<file path="src/rtl/alpaca_pkg.sv">
// Shared ALPACA FFT datapath types: complex sample, full-precision butterfly result, per-beat packets.
// Lane k of a packet is element [k]; re occupies the upper half of each sample.
package alpaca_pkg;

  localparam int WIDTH        = 16;
  localparam int PHASE_WIDTH  = 23;
  localparam int SAMP_PER_CLK = 2;
  localparam int ARITH_WIDTH  = PHASE_WIDTH + WIDTH + 1;

  typedef struct packed {
    logic signed [WIDTH-1:0] re;
    logic signed [WIDTH-1:0] im;
  } cx_t;

  typedef struct packed {
    logic signed [ARITH_WIDTH-1:0] re;
    logic signed [ARITH_WIDTH-1:0] im;
  } arith_t;

  typedef cx_t    [SAMP_PER_CLK-1:0] cx_pkt_t;
  typedef arith_t [SAMP_PER_CLK-1:0] arith_pkt_t;

endpackage

</file>
<file path="src/rtl/alpaca_axis.sv">
// AXI-stream style beat bundle used between ALPACA pipeline blocks.
// The payload is a flat vector; each endpoint views it through its own packed packet type.
interface alpaca_axis #(
  parameter int DW    = 64,
  parameter int TUSER = 16
);
  logic [DW-1:0]    tdata;
  logic             tvalid;
  logic             tready;
  logic             tlast;
  logic [TUSER-1:0] tuser;

  modport mst (output tdata, tvalid, tlast, tuser, input tready);
  modport slv (input tdata, tvalid, tlast, tuser, output tready);
endinterface

</file>
<file path="src/rtl/alpaca_round_sat.sv">
// Single-component requantizer, purely combinational: a round-half-up add on the input side, then shift
// and saturate on a separately supplied (registered) sum, so the parent can place a register between them.
module alpaca_round_sat
  import alpaca_pkg::*;
#(
  parameter int SHIFT = 22
) (
  input  logic signed [ARITH_WIDTH-1:0] i_v,
  output logic signed [ARITH_WIDTH:0]   o_sum,
  input  logic signed [ARITH_WIDTH:0]   i_sum,
  output logic signed [WIDTH-1:0]       o_q,
  output logic                          o_ovf
);

  localparam logic signed [ARITH_WIDTH:0] HALF =
    {{(ARITH_WIDTH+1-SHIFT){1'b0}}, 1'b1, {(SHIFT-1){1'b0}}};
  localparam logic signed [ARITH_WIDTH:0] MAX_W =
    {{(ARITH_WIDTH+2-WIDTH){1'b0}}, {(WIDTH-1){1'b1}}};
  localparam logic signed [ARITH_WIDTH:0] MIN_W =
    {{(ARITH_WIDTH+2-WIDTH){1'b1}}, {(WIDTH-1){1'b0}}};
  localparam logic signed [WIDTH-1:0] MAX_Q = {1'b0, {(WIDTH-1){1'b1}}};
  localparam logic signed [WIDTH-1:0] MIN_Q = {1'b1, {(WIDTH-1){1'b0}}};

  logic signed [ARITH_WIDTH:0] w_shr;

  // One extra bit of headroom so adding the half-LSB can never wrap.
  assign o_sum = $signed({i_v[ARITH_WIDTH-1], i_v}) + HALF;
  assign w_shr = i_sum >>> SHIFT;

  always_comb begin
    o_ovf = 1'b0;
    o_q   = w_shr[WIDTH-1:0];
    if (w_shr > MAX_W) begin
      o_ovf = 1'b1;
      o_q   = MAX_Q;
    end else if (w_shr < MIN_W) begin
      o_ovf = 1'b1;
      o_q   = MIN_Q;
    end
  end

endmodule

</file>
<file path="src/rtl/alpaca_requant.sv">
// Post-butterfly requantizer: round-half-up, drop SHIFT fraction bits, saturate to WIDTH; 2-cycle latency.
// Both stages advance only when y can accept or is empty; x.tready follows that enable combinationally.
module alpaca_requant
  import alpaca_pkg::*;
#(
  parameter int FFT_LEN = 16,
  parameter int SHIFT   = 22,
  parameter int TUSER   = 16
) (
  input  logic        clk,
  input  logic        rst,
  alpaca_axis.slv     x,
  alpaca_axis.mst     y,
  output logic        ovf,
  output logic        ovf_sticky,
  output logic [15:0] ovf_cnt,
  output logic        frame_err
);

  localparam int BEATS = FFT_LEN / SAMP_PER_CLK;
  localparam int CW    = (BEATS > 1) ? $clog2(BEATS) : 1;
  localparam int NC    = 2 * SAMP_PER_CLK;
  localparam logic [CW-1:0] LAST_BEAT = CW'(BEATS - 1);

  arith_pkt_t                    w_x_dat;
  cx_pkt_t                       w_y_dat;
  logic signed [ARITH_WIDTH-1:0] w_v     [NC];
  logic signed [ARITH_WIDTH:0]   w_sum   [NC];
  logic signed [WIDTH-1:0]       w_q     [NC];
  logic [NC-1:0]                 w_ovf;
  logic                          w_ce;
  logic                          w_acc;
  logic                          w_y_xfer;

  logic signed [ARITH_WIDTH:0]   r_p1_sum [NC];
  logic                          r_p1_vld;
  logic                          r_p1_last;
  logic [TUSER-1:0]              r_p1_user;
  logic                          r_y_vld;
  logic                          r_y_last;
  cx_pkt_t                       r_y_dat;
  logic [TUSER-1:0]              r_y_user;
  logic                          r_ovf;
  logic                          r_ovf_sticky;
  logic [15:0]                   r_ovf_cnt;
  logic                          r_frame_err;
  logic [CW-1:0]                 r_cnt;

  assign w_x_dat  = x.tdata;
  assign w_ce     = y.tready || !r_y_vld;
  assign w_acc    = x.tvalid && w_ce;
  assign w_y_xfer = r_y_vld && y.tready;

  genvar i;
  for (i = 0; i < SAMP_PER_CLK; i++) begin : g_lane
    assign w_v[2*i]   = w_x_dat[i].re;
    assign w_v[2*i+1] = w_x_dat[i].im;
  end

  for (i = 0; i < NC; i++) begin : g_rs
    alpaca_round_sat #(.SHIFT(SHIFT)) u_rs (
      .i_v   (w_v[i]),
      .o_sum (w_sum[i]),
      .i_sum (r_p1_sum[i]),
      .o_q   (w_q[i]),
      .o_ovf (w_ovf[i])
    );
  end

  always_comb begin
    w_y_dat = '0;
    for (int k = 0; k < SAMP_PER_CLK; k++) begin
      w_y_dat[k].re = w_q[2*k];
      w_y_dat[k].im = w_q[2*k+1];
    end
  end

  always_ff @(posedge clk or negedge rst) begin
    if (!rst) begin
      r_p1_vld  <= 1'b0;
      r_p1_last <= 1'b0;
      r_p1_user <= '0;
      for (int k = 0; k < NC; k++) r_p1_sum[k] <= '0;
      r_y_vld   <= 1'b0;
      r_y_last  <= 1'b0;
      r_y_dat   <= '0;
      r_y_user  <= '0;
      r_ovf     <= 1'b0;
    end else if (w_ce) begin
      r_p1_vld  <= x.tvalid;
      r_p1_last <= x.tlast;
      r_p1_user <= x.tuser;
      for (int k = 0; k < NC; k++) r_p1_sum[k] <= w_sum[k];
      r_y_vld   <= r_p1_vld;
      r_y_last  <= r_p1_last;
      r_y_dat   <= w_y_dat;
      r_y_user  <= r_p1_user;
      r_ovf     <= r_p1_vld && (|w_ovf);
    end
  end

  // An early tlast resynchronises the counter; a missing one still wraps it.
  always_ff @(posedge clk or negedge rst) begin
    if (!rst) begin
      r_cnt       <= '0;
      r_frame_err <= 1'b0;
    end else if (w_acc) begin
      if (x.tlast) begin
        if (r_cnt != LAST_BEAT) r_frame_err <= 1'b1;
        r_cnt <= '0;
      end else if (r_cnt == LAST_BEAT) begin
        r_frame_err <= 1'b1;
        r_cnt       <= '0;
      end else begin
        r_cnt <= r_cnt + 1'b1;
      end
    end
  end

  always_ff @(posedge clk or negedge rst) begin
    if (!rst) begin
      r_ovf_sticky <= 1'b0;
      r_ovf_cnt    <= '0;
    end else if (w_y_xfer && r_ovf) begin
      r_ovf_sticky <= 1'b1;
      if (r_ovf_cnt != 16'hFFFF) r_ovf_cnt <= r_ovf_cnt + 16'd1;
    end
  end

  assign x.tready   = w_ce;
  assign y.tvalid   = r_y_vld;
  assign y.tdata    = r_y_dat;
  assign y.tlast    = r_y_last;
  assign y.tuser    = r_y_user;
  assign ovf        = r_ovf;
  assign ovf_sticky = r_ovf_sticky;
  assign ovf_cnt    = r_ovf_cnt;
  assign frame_err  = r_frame_err;

endmodule

</file>
<file path="src/flat_wrapper.sv">
// flat-port wrapper written by rule: the top's interface ports become plain ports
module alpaca_requant_flat import alpaca_pkg::*;
#(
  parameter int FFT_LEN = 16,
  parameter int SHIFT   = 22,
  parameter int TUSER   = 16
)
  (clk, rst, ovf, ovf_sticky, ovf_cnt, frame_err, x_tdata, x_tvalid, x_tlast, x_tuser, x_tready, y_tdata, y_tvalid, y_tlast, y_tuser, y_tready);
  alpaca_axis #(.DW($bits(arith_pkt_t)), .TUSER(TUSER)) x_i ();
  alpaca_axis #(.DW($bits(cx_pkt_t)), .TUSER(TUSER)) y_i ();
  input  logic clk;
  input  logic rst;
  output logic ovf;
  output logic ovf_sticky;
  output logic [15:0] ovf_cnt;
  output logic frame_err;
  input wire logic [$bits(x_i.tdata)-1:0] x_tdata;
  input wire logic [$bits(x_i.tvalid)-1:0] x_tvalid;
  input wire logic [$bits(x_i.tlast)-1:0] x_tlast;
  input wire logic [$bits(x_i.tuser)-1:0] x_tuser;
  output wire logic [$bits(x_i.tready)-1:0] x_tready;
  output wire logic [$bits(y_i.tdata)-1:0] y_tdata;
  output wire logic [$bits(y_i.tvalid)-1:0] y_tvalid;
  output wire logic [$bits(y_i.tlast)-1:0] y_tlast;
  output wire logic [$bits(y_i.tuser)-1:0] y_tuser;
  input wire logic [$bits(y_i.tready)-1:0] y_tready;
  assign x_i.tdata = x_tdata;
  assign x_i.tvalid = x_tvalid;
  assign x_i.tlast = x_tlast;
  assign x_i.tuser = x_tuser;
  assign x_tready = x_i.tready;
  assign y_tdata = y_i.tdata;
  assign y_tvalid = y_i.tvalid;
  assign y_tlast = y_i.tlast;
  assign y_tuser = y_i.tuser;
  assign y_i.tready = y_tready;
  alpaca_requant #(.FFT_LEN(FFT_LEN), .SHIFT(SHIFT), .TUSER(TUSER)) u_core (.clk(clk), .rst(rst), .x(x_i), .y(y_i), .ovf(ovf), .ovf_sticky(ovf_sticky), .ovf_cnt(ovf_cnt), .frame_err(frame_err));
endmodule
</file>
<file path="config.mk">
export PLATFORM = ihp-sg13g2
export DESIGN_NAME = alpaca_requant_flat
export DESIGN_NICKNAME = d
export VERILOG_FILES = /design/src/rtl/alpaca_pkg.sv /design/src/rtl/alpaca_axis.sv /design/src/rtl/alpaca_round_sat.sv /design/src/rtl/alpaca_requant.sv /design/src/flat_wrapper.sv
export SDC_FILE = /design/constraint.sdc
export NUM_CORES = 1
export LEC_CHECK = 0
export ABC_AREA = 0
export BUFFER_PORTS_ARGS = -buffer_cell sg13g2_buf_4
export CAP_MARGIN = 20
export CORE_AREA = 18 18 200 203
export DETAILED_ROUTE_END_ITERATION = 16
export DIE_AREA = 0 0 218 221
export HOLD_SLACK_MARGIN = 0.02
export PLACE_DENSITY = 0.81
export SLEW_MARGIN = 20
export SYNTH_ARGS = -nofsm -noshare
export SYNTH_HDL_FRONTEND = slang
export SYNTH_SLANG_ARGS = --single-unit
</file>
<file path="constraint.sdc">
create_clock -name clk -period 1.4 [get_ports clk]
set_input_delay 0 -clock clk [delete_from_list [all_inputs] [get_ports clk]]
set_output_delay 0 -clock clk [all_outputs]
set_load 0.03 [all_outputs]
</file>
<file path="ihp-sg13g2_excerpts/config.mk">
# Some lines of ihp-sg13g2/config.mk
# A value set with ?= is a default, which the design's own settings replace.
export DONT_USE_CELLS += \
sg13g2_lgcp_1 \
sg13g2_sighold \
sg13g2_slgcp_1 \
sg13g2_dfrbp_2
export CORE_MARGIN ?= 17.5
export PLACE_DENSITY ?= 0.65
export MIN_ROUTING_LAYER    ?= Metal2
export MAX_ROUTING_LAYER    ?= Metal5
</file>
<file path="ihp-sg13g2_excerpts/tech.lef">
# Some lines of ihp-sg13g2/lef/sg13g2_tech.lef
LAYER Metal2
  TYPE ROUTING ;
  DIRECTION VERTICAL ;
  PITCH 0.48 ;
  WIDTH 0.20 ;
END Metal2
LAYER Metal3
  TYPE ROUTING ;
  DIRECTION HORIZONTAL ;
  PITCH 0.42 ;
  WIDTH 0.20 ;
END Metal3
LAYER Metal4
  TYPE ROUTING ;
  DIRECTION VERTICAL ;
  PITCH 0.48 ;
  WIDTH 0.20 ;
END Metal4
LAYER Metal5
  TYPE ROUTING ;
  DIRECTION HORIZONTAL ;
  PITCH 0.42 ;
  WIDTH 0.20 ;
END Metal5
# Some lines of ihp-sg13g2/lef/sg13g2_stdcell.lef
SITE CoreSite
  CLASS CORE ;
  SIZE 0.48 BY 3.78 ;
END CoreSite
</file>
<file path="ihp-sg13g2_excerpts/setRC.tcl">
# Some lines of ihp-sg13g2/setRC.tcl
# kohm/um and pF/um, for estimates until the routed wires are extracted.
set_layer_rc -layer Metal2 -resistance 2.53519E-03 -capacitance 1.69121E-04
set_layer_rc -layer Metal3 -resistance 1.54329E-03 -capacitance 1.82832E-04
set_layer_rc -layer Metal4 -resistance 6.31424E-04 -capacitance 1.66454E-04
set_layer_rc -layer Metal5 -resistance 6.84051E-04 -capacitance 8.57431E-05
set_wire_rc -signal -resistance 2.07259E-03 -capacitance 1.73072E-04
set_wire_rc -clock -resistance 2.48603E-03 -capacitance 1.44812E-04
</file>
<file path="ihp-sg13g2_excerpts/cells.lib">
/* Parts of the Liberty data used for synthesis and timing (excerpt, values as in the source). It
   holds, for a selection of cell families, the type with the most instances after synthesis of the
   first run. It also covers part of the worst setup path after synthesis of the first run. Delay
   tables are given for some arcs of that path, cut to the rows and columns near its slews and
   loads. Where several tables fit an arc's edges, the slowest sets its delay; tables that set no
   delay on this path are left out. Everything else is left out. */
/* ihp-sg13g2/lib/sg13g2_stdcell_typ_1p20V_25C.lib */
library (sg13g2_stdcell_typ_1p20V_25C) {
  delay_model : table_lookup;
  capacitive_load_unit (1,pf);
  leakage_power_unit : "1pW";
  time_unit : "1ns";
  voltage_unit : "1V";
  nom_temperature : 25;
  nom_voltage : 1.2;
  operating_conditions (sg13g2_stdcell_typ_1p20V_25C) {
    process : 1;
    temperature : 25;
    voltage : 1.2;
  }
  lu_table_template (TIMING_DELAY_7x7ds1) {
    variable_1 : input_net_transition;
    variable_2 : total_output_net_capacitance;
  }
  cell (sg13g2_and3_2) {
    area : 12.7008;
    pin (X) {
      direction : "output";
      function : "(A*B*C)";
      timing () {
        related_pin : "B";
        timing_sense : positive_unate;
        timing_type : combinational;
        cell_rise (TIMING_DELAY_7x7ds1) {
          index_1 ("0.174, 0.3294, 0.6408");
          index_2 ("0.001, 0.0468");
          values ( \
            "0.179479, 0.270298", \
            "0.220003, 0.314374", \
            "0.280307, 0.381701" \
          );
        }
      }
    }
    pin (A) {
      direction : "input";
      capacitance : 0.00255446;
    }
    pin (B) {
      direction : "input";
      capacitance : 0.00252396;
    }
    pin (C) {
      direction : "input";
      capacitance : 0.00252784;
    }
  }
  cell (sg13g2_dfrbpq_1) {
    area : 48.9888;
    cell_leakage_power : 510.516;
    pin (Q) {
      direction : "output";
      function : "IQ";
      timing () {
        related_pin : "CLK";
        timing_sense : non_unate;
        timing_type : rising_edge;
        cell_rise (TIMING_DELAY_7x7ds1) {
          index_1 ("0.0186, 0.0966");
          index_2 ("0.039, 0.0648, 0.108");
          values ( \
            "0.264872, 0.336742, 0.456284", \
            "0.303134, 0.374646, 0.494267" \
          );
        }
      }
    }
    pin (CLK) {
      direction : "input";
      capacitance : 0.00276968;
    }
    pin (D) {
      direction : "input";
      capacitance : 0.00141962;
    }
    pin (RESET_B) {
      direction : "input";
      capacitance : 0.00508666;
    }
    ff (IQ,IQN) {
      clear : "RESET_B'";
      clocked_on : "CLK";
      next_state : "D";
    }
  }
  cell (sg13g2_inv_1) {
    area : 5.4432;
    cell_leakage_power : 63.0032;
    pin (Y) {
      direction : "output";
      function : "!(A)";
    }
    pin (A) {
      direction : "input";
      capacitance : 0.00286745;
    }
  }
  cell (sg13g2_mux2_1) {
    area : 18.144;
    pin (X) {
      direction : "output";
      function : "(!S*A0)+(S*A1)";
      timing () {
        related_pin : "S";
        timing_sense : negative_unate;
        timing_type : combinational;
        when : "(A0 * !A1)";
        cell_fall (TIMING_DELAY_7x7ds1) {
          index_1 ("0.0186, 0.0966");
          index_2 ("0.001, 0.0234, 0.039");
          values ( \
            "0.138607, 0.204684, 0.240811", \
            "0.171992, 0.237997, 0.274246" \
          );
        }
      }
    }
    pin (A0) {
      direction : "input";
      capacitance : 0.00278055;
    }
    pin (A1) {
      direction : "input";
      capacitance : 0.00288461;
    }
    pin (S) {
      direction : "input";
      capacitance : 0.00505031;
    }
  }
  cell (sg13g2_nand2_1) {
    area : 7.2576;
    cell_leakage_power : 81.2456;
    pin (Y) {
      direction : "output";
      function : "!(A*B)";
    }
    pin (A) {
      direction : "input";
      capacitance : 0.00288593;
    }
    pin (B) {
      direction : "input";
      capacitance : 0.00297812;
    }
  }
  cell (sg13g2_nand3_1) {
    area : 9.072;
    pin (Y) {
      direction : "output";
      function : "!(A*B*C)";
      timing () {
        related_pin : "A";
        timing_sense : negative_unate;
        timing_type : combinational;
        cell_fall (TIMING_DELAY_7x7ds1) {
          index_1 ("0.174, 0.3294");
          index_2 ("0.001, 0.0234");
          values ( \
            "0.0856332, 0.252329", \
            "0.108146, 0.311207" \
          );
        }
      }
    }
    pin (A) {
      direction : "input";
      capacitance : 0.00287977;
    }
    pin (B) {
      direction : "input";
      capacitance : 0.00300949;
    }
    pin (C) {
      direction : "input";
      capacitance : 0.00297917;
    }
  }
  cell (sg13g2_nor4_2) {
    area : 21.7728;
    pin (Y) {
      direction : "output";
      function : "!(A+B+C+D)";
      timing () {
        related_pin : "B";
        timing_sense : negative_unate;
        timing_type : combinational;
        cell_rise (TIMING_DELAY_7x7ds1) {
          index_1 ("0.0966, 0.174");
          index_2 ("0.001, 0.0468, 0.078");
          values ( \
            "0.131772, 0.407908, 0.592791", \
            "0.148284, 0.429142, 0.614416" \
          );
        }
      }
    }
    pin (A) {
      direction : "input";
      capacitance : 0.00575888;
    }
    pin (B) {
      direction : "input";
      capacitance : 0.00571716;
    }
    pin (C) {
      direction : "input";
      capacitance : 0.00567206;
    }
    pin (D) {
      direction : "input";
      capacitance : 0.00553397;
    }
  }
  cell (sg13g2_o21ai_1) {
    area : 9.072;
    cell_leakage_power : 126.64;
    pin (Y) {
      direction : "output";
      function : "!((A1+A2)*B1)";
    }
    pin (A1) {
      direction : "input";
      capacitance : 0.00337155;
    }
    pin (A2) {
      direction : "input";
      capacitance : 0.0033406;
    }
    pin (B1) {
      direction : "input";
      capacitance : 0.00320963;
    }
  }
}
</file>
# == Word level (Yosys, flattened, before mapping) ==
# Cells that the tools add are included.
# totals
ff_bits,286
inputBits,181
word_cells,68
# op_classes
order_cmp,8
eq_ne,4
reduce_logical,10
addsub,6
mux,21
# op_table
operator,count
adder 40 x 23 -> 41 bit (second input constant),4
2-to-1 mux 16 bit,8
> comparator 19 x 16 -> 1 bit (second input constant),4
less-than comparator 19 x 16 -> 1 bit (second input constant),4
adder 16 x 1 -> 16 bit (second input constant),1
inequality test 16 bit (second input constant),1
2-to-1 mux 1 bit,11
2-to-1 mux 3 bit,2
logical AND 1 bit,4
OR reduction 4 bit,1
adder 3 x 1 -> 3 bit (second input constant),1
equality test 3 bit (second input constant),1
inequality test 3 bit (second input constant),1
AND reduction 3 bit,1
inequality test 2 x 1 -> 1 bit (second input constant),1
AND reduction 2 bit,1
nonzero test 2 bit,1
zero test 1 bit,1
logical OR 1 bit,1

# == Logic depth before layout (Yosys ltp) ==
# Gate-level depths: netlist of the first run.
# logic_depth
depth_word,5
mapped_depth,7

# == Modules after synthesis ==
# A second synthesis of the first run with hierarchy kept.
# hier_totals
cells_unflattened,1017
area_unflattened_um2,23614.4
# modules_own_cells
module,cells_each,area_per_inst_um2,n_inst,seq_area_each_um2
alpaca_requant,669,19862.2,1,14010.8
alpaca_round_sat,87,938.0,4,0.0

# == Worst setup path before layout of the first run ==
# OpenSTA, ideal clock, no wires.
# synth_timing
kind,reg-to-reg
from,reg u_core.r_ovf_cnt[2] (netlist: u_core.ovf_cnt[2])
to,reg u_core.r_ovf_cnt[14] (netlist: u_core.ovf_cnt[14])
slack_ps,126
required_time_ps,1277
arrival_time_ps,1151
path_stages_with_launch,5
period_less_slack_ps,1274
path_buffers,0
cell_sequence,dfrbpq_1 > nand3_1 > nor4_2 > and3_2 > mux2_1
# synth_via
elab_chain_cells,2
elab_cells_between_ends,3
# synth_rtl
element,line,rtl
start: declaration,alpaca_requant.sv:45,logic [15:0] r_ovf_cnt;
start signal: assignment,alpaca_requant.sv:126,if (r_ovf_cnt != 16'hFFFF) r_ovf_cnt <= r_ovf_cnt + 16'd1;
"parallel branches: the longest is 2 deep, another holds adder 16 x 1 -> 16 bit",-,
# Several ways; the timed one is not identified.
# A chain may end at the register's enable or synchronous reset.

# == Worst setup path after layout of the first run ==
# layout_timing
from,in x_tdata[62]
to,reg u_core.r_p1_sum[155] (netlist bit)
# layout_via
elab_chain_cells,1
# layout_rtl
element,line,rtl
start: declaration,flat_wrapper.sv:17,input wire logic [$bits(x_i.tdata)-1:0] x_tdata;
adder 40 x 23 -> 41 bit,alpaca_round_sat.sv:27,"assign o_sum = $signed({i_v[ARITH_WIDTH-1], i_v}) + HALF;"
end: declaration,alpaca_requant.sv:35,logic signed [ARITH_WIDTH:0] r_p1_sum [NC];
# No other way between the ends.

# == Use of the excerpt's cells after synthesis of the first run ==
# synth_cell_usage
cell_type,count,total_area_um2
dfrbpq_1,198,9699.8
o21ai_1,189,1714.6
nand2_1,116,841.9
inv_1,66,359.3
nand3_1,51,462.7
mux2_1,44,798.3
nor4_2,4,87.1
and3_2,1,12.7
other types (21),303,3204.0
all cells,972,17180.3

# == Cell delays on the worst setup path before layout of the first run ==
# OpenSTA, ideal clock, no wires.
# synth_launch
kind,reg-to-reg
launch_clk_at_ns,0.0000
# synth_path_arcs
cell_type,pins,edge_in_out,input_slew_ns,load_cap_pF,arc_delay_ns,t_out_ns
dfrbpq_1,CLK->Q,rise->rise,0.0000,0.0453,0.2733,0.2733
nand3_1,A->Y,rise->fall,0.1909,0.0148,0.1936,0.4669
nor4_2,B->Y,fall->rise,0.1661,0.0262,0.3006,0.7674
and3_2,B->X,rise->rise,0.2808,0.0110,0.2278,0.9952
mux2_1,S->X,rise->fall,0.0548,0.0014,0.1554,1.1506
# synth_capture
arrival_time_ns,1.1506
required_time_ns,1.2771
slack_ns,0.1265

==> metrics, run 1 <==
Worst slew margin=0.839; largest net degree at the start of global routing=17; GRT overflow=0; Initial Utilization=0.522; dominant synthesized flop cell=dfrbpq_1; syn_nets=approximately 1200; share of cells above drive strength 1=0.198; DRC=0; Area Growth Syn to Fin=41.4%; Tcrit/Tclk final=0.975; final worst setup slack=0.0355 ns; total die area=between 40000 and 50000 um^2; Routed Antenna Nets=0; Yosys cell types=29; Worst-Skew Late Latency=around 0.37 ns; status=finished, violations left; final RePlAce weighted congestion=~0.56; Synthesis Warnings=1; Root Buffer Master=buf_8; clk buf depth=3; CP max-delay cell=dlygate4sd3_1; dpl hpwl=~27000 um; Finished Layout Cells=1422; register bit total from synthesis=between 150 and 200; Crit path max-delay family=buffers and inverters; crit path buf inv count=5; final WL=around 40000 um; setup TNS=0 ns; final setup vio count=0; failing checks=fanout limit; Post-Route Skew=roughly 0.0067 ns; crit path DAT=1.60 ns; crit path cell chain=dlygate4sd3_1, buf_4, nand4_1, buf_2, buf_2, nor4_1, xnor2_1, dlygate4sd3_1, o21ai_1; RSZ-0062 raised after global routing=false; htree depth=5; Post-Place Cell Area=between 20000 and 25000 um^2; first-pass GRT wire length=roughly 62000 um; cell area after layout=roughly 24000 um^2; synthesized area=17200 um^2; initial antenna violation count=0; critical path capture point type=register; Pins Over Slew Limit=0; pins over their fanout limit=1; WP data required=between 1.5 and 2 ns; Final Hold Fails=0; CTS tree=done; DR WL/cell=around 28 um; clk slew on worst S/H paths=around 0.03 ns; core footprint=between 30000 and 40000 um^2; Avg Vias per Cell=6.17; worst vdd ir=between 10 and 15 mV; Ports=between 200 and 300; vias in the first global route=8845; Final Util=0.738; Critical Path Max Stage Delay=0.42 ns; Inst Count DP=about 1200; synthesized instance count=~970; DP Worst Slack=approximately 0.022 ns; sequential area share after synthesis=0.565; CP Class=in2reg; CTS Buf Count=49; fmax=roughly 0.73 GHz; Synth Area per Inst=between 15 and 20 um^2; clock sink count=between 150 and 200; Worst-Margin Slew=between 0.4 and 0.5 ns; Chip Width=about 220 um; iteration count of the initial detailed-routing pass=5; GR Util All Layers=0.111; Setup crit start kind=input port; Die H=between 200 and 250 um; ant diodes=0; nets=1599; Pwr Density=737 nW/um^2; max_cap viols=0; Final min period=about 1.4 ns; tap cells=0; Multi-input gate area=6590 um^2; Lkg Pwr=slightly below 800 nW; Port-buffer cells=between 150 and 200; register area=around 9700 um^2; Vias=about 8800; Worst Path Max Fanout=5; worst min path class=in2reg; row cnt=48; Iteration-0 DRC Markers=slightly below 600; # fillers=between 1000 and 1500
## worst min-delay path: stages
cell and delay (ns):
buf_4 0.06, nand4_1 0.11, nor4_2 0.11, nand3b_1 0.05, nand3_1 0.07
## metrics by stage
stage,hold WS (ns),power [mW]
after global routing,0.0629,18.5
after floorplan,0.0813,10.9
after detailed placement,0.182,12.5
final,0.0745,17.9
after global placement,0.179,12.4
after CTS,0.0353,17.9
## cells by family after synthesis
logic type             share of synthesized area
buffers and inverters                     0.0528
AND/OR/NAND/NOR                            0.167
multiplexers                              0.0465
flip-flops                                 0.565
XOR/XNOR                                  0.0490
AO/OA/AOI/OAI                              0.120
## synth_stat cells, drive strengths merged, types with 12 or more instances
library cell	number	area, um^2
nor2	17	123
nor4	14	196
nor3	21	191
and4	12	174
dfrbpq	198	9700
xnor2	26	377
xor2	32	464
nand2	116	842
nand3	51	463
nand4	35	381
a21oi	22	200
mux2	44	798
and2	14	127
o21ai	189	1710
buf	71	548
inv	66	359
## per-layer routing
metal   track usage  wire, um
Metal2        0.299     22300
Metal3        0.160     16600
Metal4      0.00214      1410
Metal5            0         0
## area by class of cell
cell class / count / area share
Clock buffer: 49 / 0.0619
Clock inverter: 6 / 0.00134
Inverter: 66 / 0.0148
Multi-Input combinational cell: 637 / 0.271
Sequential cell: 198 / 0.399
Timing Repair Buffer: 466 / 0.252
## repair_timing
item                                    4_1_cts  5_1_grt
setup buffers                                 0        9
resized for setup                             1        5
hold buffers                                131        0
pin swaps                                     0        4
hold endpoints to repair                    108        0
endpoints found under the setup margin        4       22
## registers in the layout (all words and copies together) (netlist names)
signal             flops
u_core.frame_err       1
u_core.y.tlast         1
u_core.ovf             1
u_core.ovf_cnt        16
u_core.r_cnt           3
u_core.r_p1_sum       76
u_core.r_p1_user      16
u_core.y.tuser        16
u_core.y.tvalid        1
u_core.ovf_sticky      1
u_core.r_p1_vld        1
u_core.y.tdata        64
u_core.r_p1_last       1
## cells in the final DEF, fill, tap and decap left out, types with 2 or more instances in the layout
cell type,count
dlygate4sd3_1,131
nand3_1,51
a21oi_1,22
nor4_2,5
or4_1,5
inv_1,72
o21ai_1,189
and2_1,14
nor2b_1,3
buf_4,200
buf_8,36
nor3_1,21
nand2_1,116
buf_16,16
nand4_1,35
mux2_1,44
or3_1,2
buf_1,109
nand3b_1,9
xnor2_1,26
nand2b_1,4
nor4_1,9
a22oi_1,7
dfrbpq_1,198
a221oi_1,2
xor2_1,32
nor2_1,17
a21o_1,3
buf_2,23
and4_1,12
or2_1,2
and3_1,5
## report_power, final
| part | internal, mW | total [mW] | switching [mW] |
|---|---|---|---|
| logic | 1.54 | 3.38 | 1.84 |
| registers | 8.89 | 9.38 | 0.483 |
| clock network | 3.41 | 5.16 | 1.75 |
| total | 13.8 | 17.9 | 4.07 |
## worst paths after layout
kind	from	endpoint	slack, ns	cells after the start
max	x_tdata[62]	u_core.r_p1_sum[155]	0.04	9
min	x_tdata[101]	u_core.r_p1_sum[37]	0.07	5
max reg2reg	u_core.y.tvalid	u_core.r_p1_sum[158]	0.14	7
min reg2reg	u_core.r_p1_sum[63]	u_core.r_p1_sum[63]	0.28	2
max in group asynchronous	rst	u_core.y.tuser[11]	0.57	5
min in group asynchronous	rst	u_core.y.tdata[40]	0.37	3
Note: power is estimated with default switching activity, not from simulation.
==> run 2: changes to the inputs <==
--- a/config.mk
+++ b/config.mk
@@ -13,7 +13,8 @@
 export DIE_AREA = 0 0 218 221
 export HOLD_SLACK_MARGIN = 0.02
 export PLACE_DENSITY = 0.81
-export SLEW_MARGIN = 20
+export RECOVER_POWER = 50
+export SLEW_MARGIN = 10
 export SYNTH_ARGS = -nofsm -noshare
 export SYNTH_HDL_FRONTEND = slang
 export SYNTH_SLANG_ARGS = --single-unit
==> run 2 against run 1 <==
The flow still finishes with violations (fanout limit). Final cell count unchanged. Die area unchanged. Final area down 2.7%. Non-clock buffer count unchanged. Combinational power down 11%. Sequential power down 0.4%. Critical path depth unchanged. Critical endpoint unchanged. Largest cell class unchanged. Largest power group unchanged.
==> metrics, run 2 (synthesized netlist as in run 1, its figures left out) <==
Chip Width=between 200 and 250 um; row cnt=between 40 and 50; CP Class=in2reg; hold-critical path depth=5; initial antenna violation count=0; Root Buffer Master=buf_8; Vias=about 8800; status=finished, violations left; worst r2r path cells=7; Initial Utilization=0.522; CTS Buf Count=just under 50; final setup vio count=0; GR Util All Layers=0.111; Tcrit/Tclk final=0.970; worst vdd ir=9.05 mV; largest register by flop count=u_core.r_p1_sum; clk slew on worst S/H paths=0.03 ns; Pwr Density=741 nW/um^2; most frequent cells in the layout=203 x buf_1, 198 x dfrbpq_1, 189 x o21ai_1; crit path buf inv count=5; commonest non-fill, non-tap cell in the layout=buf_1; Ports=approximately 280; Worst-Margin Slew=0.403 ns; DR WL/cell=about 28 um; setup TNS=0 ns; RSZ-0062 raised after global routing=false; clock share of power=0.294; Setup crit start kind=input port; worst min path class=in2reg; final RePlAce weighted congestion=approximately 0.56; GRT overflow=0; crit path DAT=around 1.6 ns; max_cap viols=0; Power, Total=about 18 mW; Port-buffer cells=between 150 and 200; Sw Ratio=0.231; Final min period=1.36 ns; Lkg Pwr=between 800 and 900 nW; core footprint=approximately 33000 um^2; fmax=between 0.7 and 0.8 GHz; failing checks=fanout limit; NetSw=slightly above 4 mW; critical path capture point type=register; Seq pwr share=0.533; CTS tree=done; final WL=slightly above 40000 um; crit path cell chain=dlygate4sd3_1, buf_4, nand4_1, buf_2, buf_2, nor4_1, xnor2_1, dlygate4sd3_1, o21ai_1; Final Util=0.718; CP max-delay cell=dlygate4sd3_1; largest net degree at the start of global routing=17; ant diodes=0; Routed Antenna Nets=0; clock sink count=between 150 and 200; WP data required=between 1.5 and 2 ns; pins over their fanout limit=1; total die area=a little under 50000 um^2; Worst Path Max Fanout=5; Pins Over Slew Limit=0; Post-Route Skew=between 0.007 and 0.008 ns; Final Hold Fails=0; clk buf depth=3; WP depth=9; iteration count of the initial detailed-routing pass=4; Logic pwr share=0.172; Crit path max-delay family=buffers and inverters; # fillers=~1300; dpl hpwl=between 20000 and 30000 um; Avg Vias per Cell=around 6.2; share of cells above drive strength 1=0.132; Iteration-0 DRC Markers=about 580; Die H=~220 um; nets=~1600; DRC=0; first-pass GRT wire length=~62000 um; tap cells=0; Worst-Skew Late Latency=0.37 ns; Worst slew margin=0.839; Area Growth Syn to Fin=37.6%; internal power=13.5 mW; Critical Path Max Stage Delay=about 0.42 ns; vias in the first global route=around 8800; htree depth=5; number of flip-flops in the largest register=76
-- run 2: cell types whose count changed in the layout (fill, tap and decap cells not counted) --
cell,delta
buf_1,+94
buf_2,-5
buf_4,-88
buf_8,-1
-- run 2: metal layers --
layer   part of all wire  wire length, um  vias to the layer above  GRT usage
Metal5                 0                0                        -          0
Metal4             0.037             1470                        0    0.00214
Metal3              0.41            16600                      241      0.160
Metal2              0.55            22300                     4122      0.299
Metal1                 -                -                     4415          -
-- run 2: area by class of cell --
cell class	count	area, um^2	share of cell area
multi-input cells	637	6590	0.279
clock buffers	49	1500	0.0636
inverters	66	359	0.0152
flip-flops and latches	198	9700	0.410
repair buffers	466	5450	0.231
clock inverters	6	32.7	0.00138
-- run 2: repair_timing --
item | 4_1_cts | 5_1_grt
gates resized for setup | 1 | 5
setup buffers | 0 | 9
pin swaps | 0 | 4
hold buffers | 131 | 0
endpoints found under the hold margin | 108 | 0
endpoints found under the setup margin | 4 | 22
-- run 2: tightest hold or removal path: stages --
cell and delay (ns):
buf_4 0.06, nand4_1 0.10, nor4_2 0.11, nand3b_1 0.05
nand3_1 0.07
-- run 2: power by group through the flow --
| stage | Clock, mW | Sequential [mW] | Combinational [mW] |
|---|---|---|---|
| global placement | 0 | 9.38 | 2.98 |
| floorplan | 0 | 9.86 | 1.02 |
| global route | 5.44 | 9.42 | 3.27 |
| CTS | 5.17 | 9.36 | 3.33 |
| detailed placement | 0 | 9.41 | 3.06 |
| finish | 5.16 | 9.34 | 3.02 |
-- run 2: metrics by stage --
| stage | cells | instance area (um^2) | hold slack [ns] | setup WS (ns) |
|---|---|---|---|---|
| 2_1_floorplan | 972 | 17200 | 0.0813 | 0.126 |
| 3_3_place_gp | 1226 | 20500 | 0.179 | 0.167 |
| 4_1_cts | 1413 | 24200 | 0.0353 | 0.0211 |
| 3_5_place_dp | 1227 | 20500 | 0.182 | 0.0222 |
| 5_1_grt | 1422 | 23600 | 0.0629 | 0.00762 |
| 6_report | 1422 | 23600 | 0.0675 | 0.0415 |
-- run 2: path summary, 6_finish.rpt --
| path | from | end | slack [ns] |
|---|---|---|---|
| max in group asynchronous | rst | u_core.r_p1_sum[65] | 0.28 |
| max reg2reg | u_core.y.tvalid | u_core.r_p1_sum[158] | 0.14 |
| min | x_tdata[101] | u_core.r_p1_sum[37] | 0.07 |
| min reg2reg | u_core.y.tdata[53] | u_core.y.tdata[53] | 0.28 |
| max | x_tdata[62] | u_core.r_p1_sum[155] | 0.04 |
| min in group asynchronous | rst | u_core.y.tdata[40] | 0.49 |
==> run 3: changes to the inputs <==
--- a/config.mk
+++ b/config.mk
@@ -12,7 +12,7 @@
 export DETAILED_ROUTE_END_ITERATION = 16
 export DIE_AREA = 0 0 218 221
 export HOLD_SLACK_MARGIN = 0.02
-export PLACE_DENSITY = 0.81
+export PLACE_DENSITY = 0.9
 export RECOVER_POWER = 50
 export SLEW_MARGIN = 10
 export SYNTH_ARGS = -nofsm -noshare
==> run 3 against run 2 <==
Clock power about the same. The run still ends with fanout limit unresolved. Non-clock buffer count decreased by 15. Sequential share of layout area is 0.39 points higher. Via count increased by 0.62%. First-iteration DRC count rose by 22%. Core utilization decreased by 0.67 points. Die area is the same. Setup slack lost 0.019 ns.
==> metrics, run 3 (synthesized netlist as in run 1, its figures left out) <==
worst r2r path cells=4; Hold WS=approximately 0.026 ns; Port-buffer cells=198; Initial Utilization=0.522; row cnt=48; first-pass GRT wire length=between 60000 and 70000 um; largest net degree at the start of global routing=17; setup TNS=0 ns; Sw Ratio=0.232; number of flip-flops in the largest register=76; Seq pwr share=0.534; clk slew on worst S/H paths=approximately 0.030 ns; worst vdd ir=between 20 and 25 mV; clock share of power=0.293; share of cells above drive strength 1=0.132; Worst slew margin=0.836; Worst-Margin Slew=around 0.41 ns; Final Hold Fails=0; initial antenna violation count=1; final RePlAce weighted congestion=between 0.5 and 0.6; Final Util=0.711; DRC=0; final setup vio count=0; DP Worst Slack=0.0374 ns; GR Util All Layers=0.113; Area Growth Syn to Fin=36.3%; status=finished, violations left; DR WL/cell=around 29 um; Inst Count DP=roughly 1200; ant diodes=0; Avg Vias per Cell=6.28; Logic pwr share=0.173; max_cap viols=0; Vias=around 8800; Post-Place Cell Area=about 20000 um^2; Final min period=~1.4 ns; Iteration-0 DRC Markers=just over 700; critical path capture point type=register; clock sink count=approximately 200; tap cells=0; clk buf depth=3; Worst-Skew Late Latency=0.37 ns; commonest non-fill, non-tap cell in the layout=buf_1; GRT overflow=0; Die H=about 220 um; crit path DAT=1.61 ns; CTS tree=done; final worst setup slack=about 0.023 ns; Routed Antenna Nets=0; NetSw=approximately 4 mW; internal power=13.5 mW; nets=around 1600; htree depth=5; Post-Route Skew=~0.0086 ns; dpl hpwl=roughly 27000 um; fmax=0.726 GHz; core footprint=roughly 33000 um^2; Finished Layout Cells=between 1000 and 1500; vias in the first global route=about 8600; Setup crit start kind=input port; Chip Width=218 um; Tcrit/Tclk final=0.984; Worst Setup SP=x_tdata[26]; largest register by flop count=u_core.r_p1_sum; pins over their fanout limit=1; failing checks=fanout limit; CP Class=in2reg; WP data required=1.63 ns; CTS Buf Count=just under 50; Pwr Density=approximately 750 nW/um^2; Lkg Pwr=around 800 nW; Root Buffer Master=buf_8; Ports=283; Worst Path Max Fanout=6; Pins Over Slew Limit=0; hold_sp=x_tdata[22]; final WL=approximately 41000 um; worst min path class=in2reg; cell area after layout=about 23000 um^2; iteration count of the initial detailed-routing pass=5; total die area=around 48000 um^2; Power, Total=17.5 mW; hold-critical path depth=4; R2R Path Start=u_core.ovf_cnt[13]; most frequent cells in the layout=200 x buf_1, 198 x dfrbpq_1, 189 x o21ai_1
==> run 3: cell count changes in the layout (fill, tap and decap cells not counted) <==
cell and delta:
dlygate4sd3_1 -10, buf_2 -2, and4_2 +1, buf_1 -3, and4_1 -1, nor4_2 -1, buf_4 +1, buf_8 -1
nor4_1 +1
==> run 3: metal layers <==
layer | vias to the layer above | wire [um] | global-route usage
Metal5 | - | 34 | 0
Metal4 | 10 | 2670 | 0.0108
Metal3 | 367 | 15500 | 0.148
Metal2 | 4055 | 23200 | 0.317
Metal1 | 4400 | - | -
==> run 3: power groups by stage <==
stage | clock, mW | sequential (mW) | combinational [mW]
6_report | 5.14 | 9.36 | 3.03
5_1_grt | 5.40 | 9.44 | 3.27
4_1_cts | 5.13 | 9.37 | 3.30
3_5_place_dp | 0 | 9.41 | 3.04
3_3_place_gp | 0 | 9.39 | 2.95
2_1_floorplan | 0 | 9.86 | 1.02
==> run 3: timing repair <==
item / CTS / global route
endpoints found under the hold margin: 106 / 0
endpoints found under the setup margin: 0 / 20
hold buffers: 121 / 0
setup buffers: 0 / 8
resized for setup: 0 / 3
==> run 3: worst max-delay path, stage by stage <==
cell and delay, ns:
dlygate4sd3_1 0.36, buf_4 0.11, and4_1 0.24, nand4_1 0.23, xor2_1 0.16, dlygate4sd3_1 0.42
o21ai_1 0.10
==> run 3: final timing paths <==
kind                                         to  slack (ns)
min reg2reg                  u_core.y.tdata[56]        0.28
max                        u_core.r_p1_sum[116]        0.02
max in group asynchronous    u_core.y.tdata[34]        0.27
max reg2reg                  u_core.ovf_cnt[13]        0.04
min                        u_core.r_p1_sum[107]        0.03
min in group asynchronous      u_core.frame_err        0.48
==> run 3: layout make-up <==
type                       instances  area, um^2
sequential                       198        9700
timing repair buffer             451        5240
fill                            1340        9510
clock buffer                      49        1500
multi-input combinational        637        6580
clock inverter                     6        32.7
inverter                          66         359
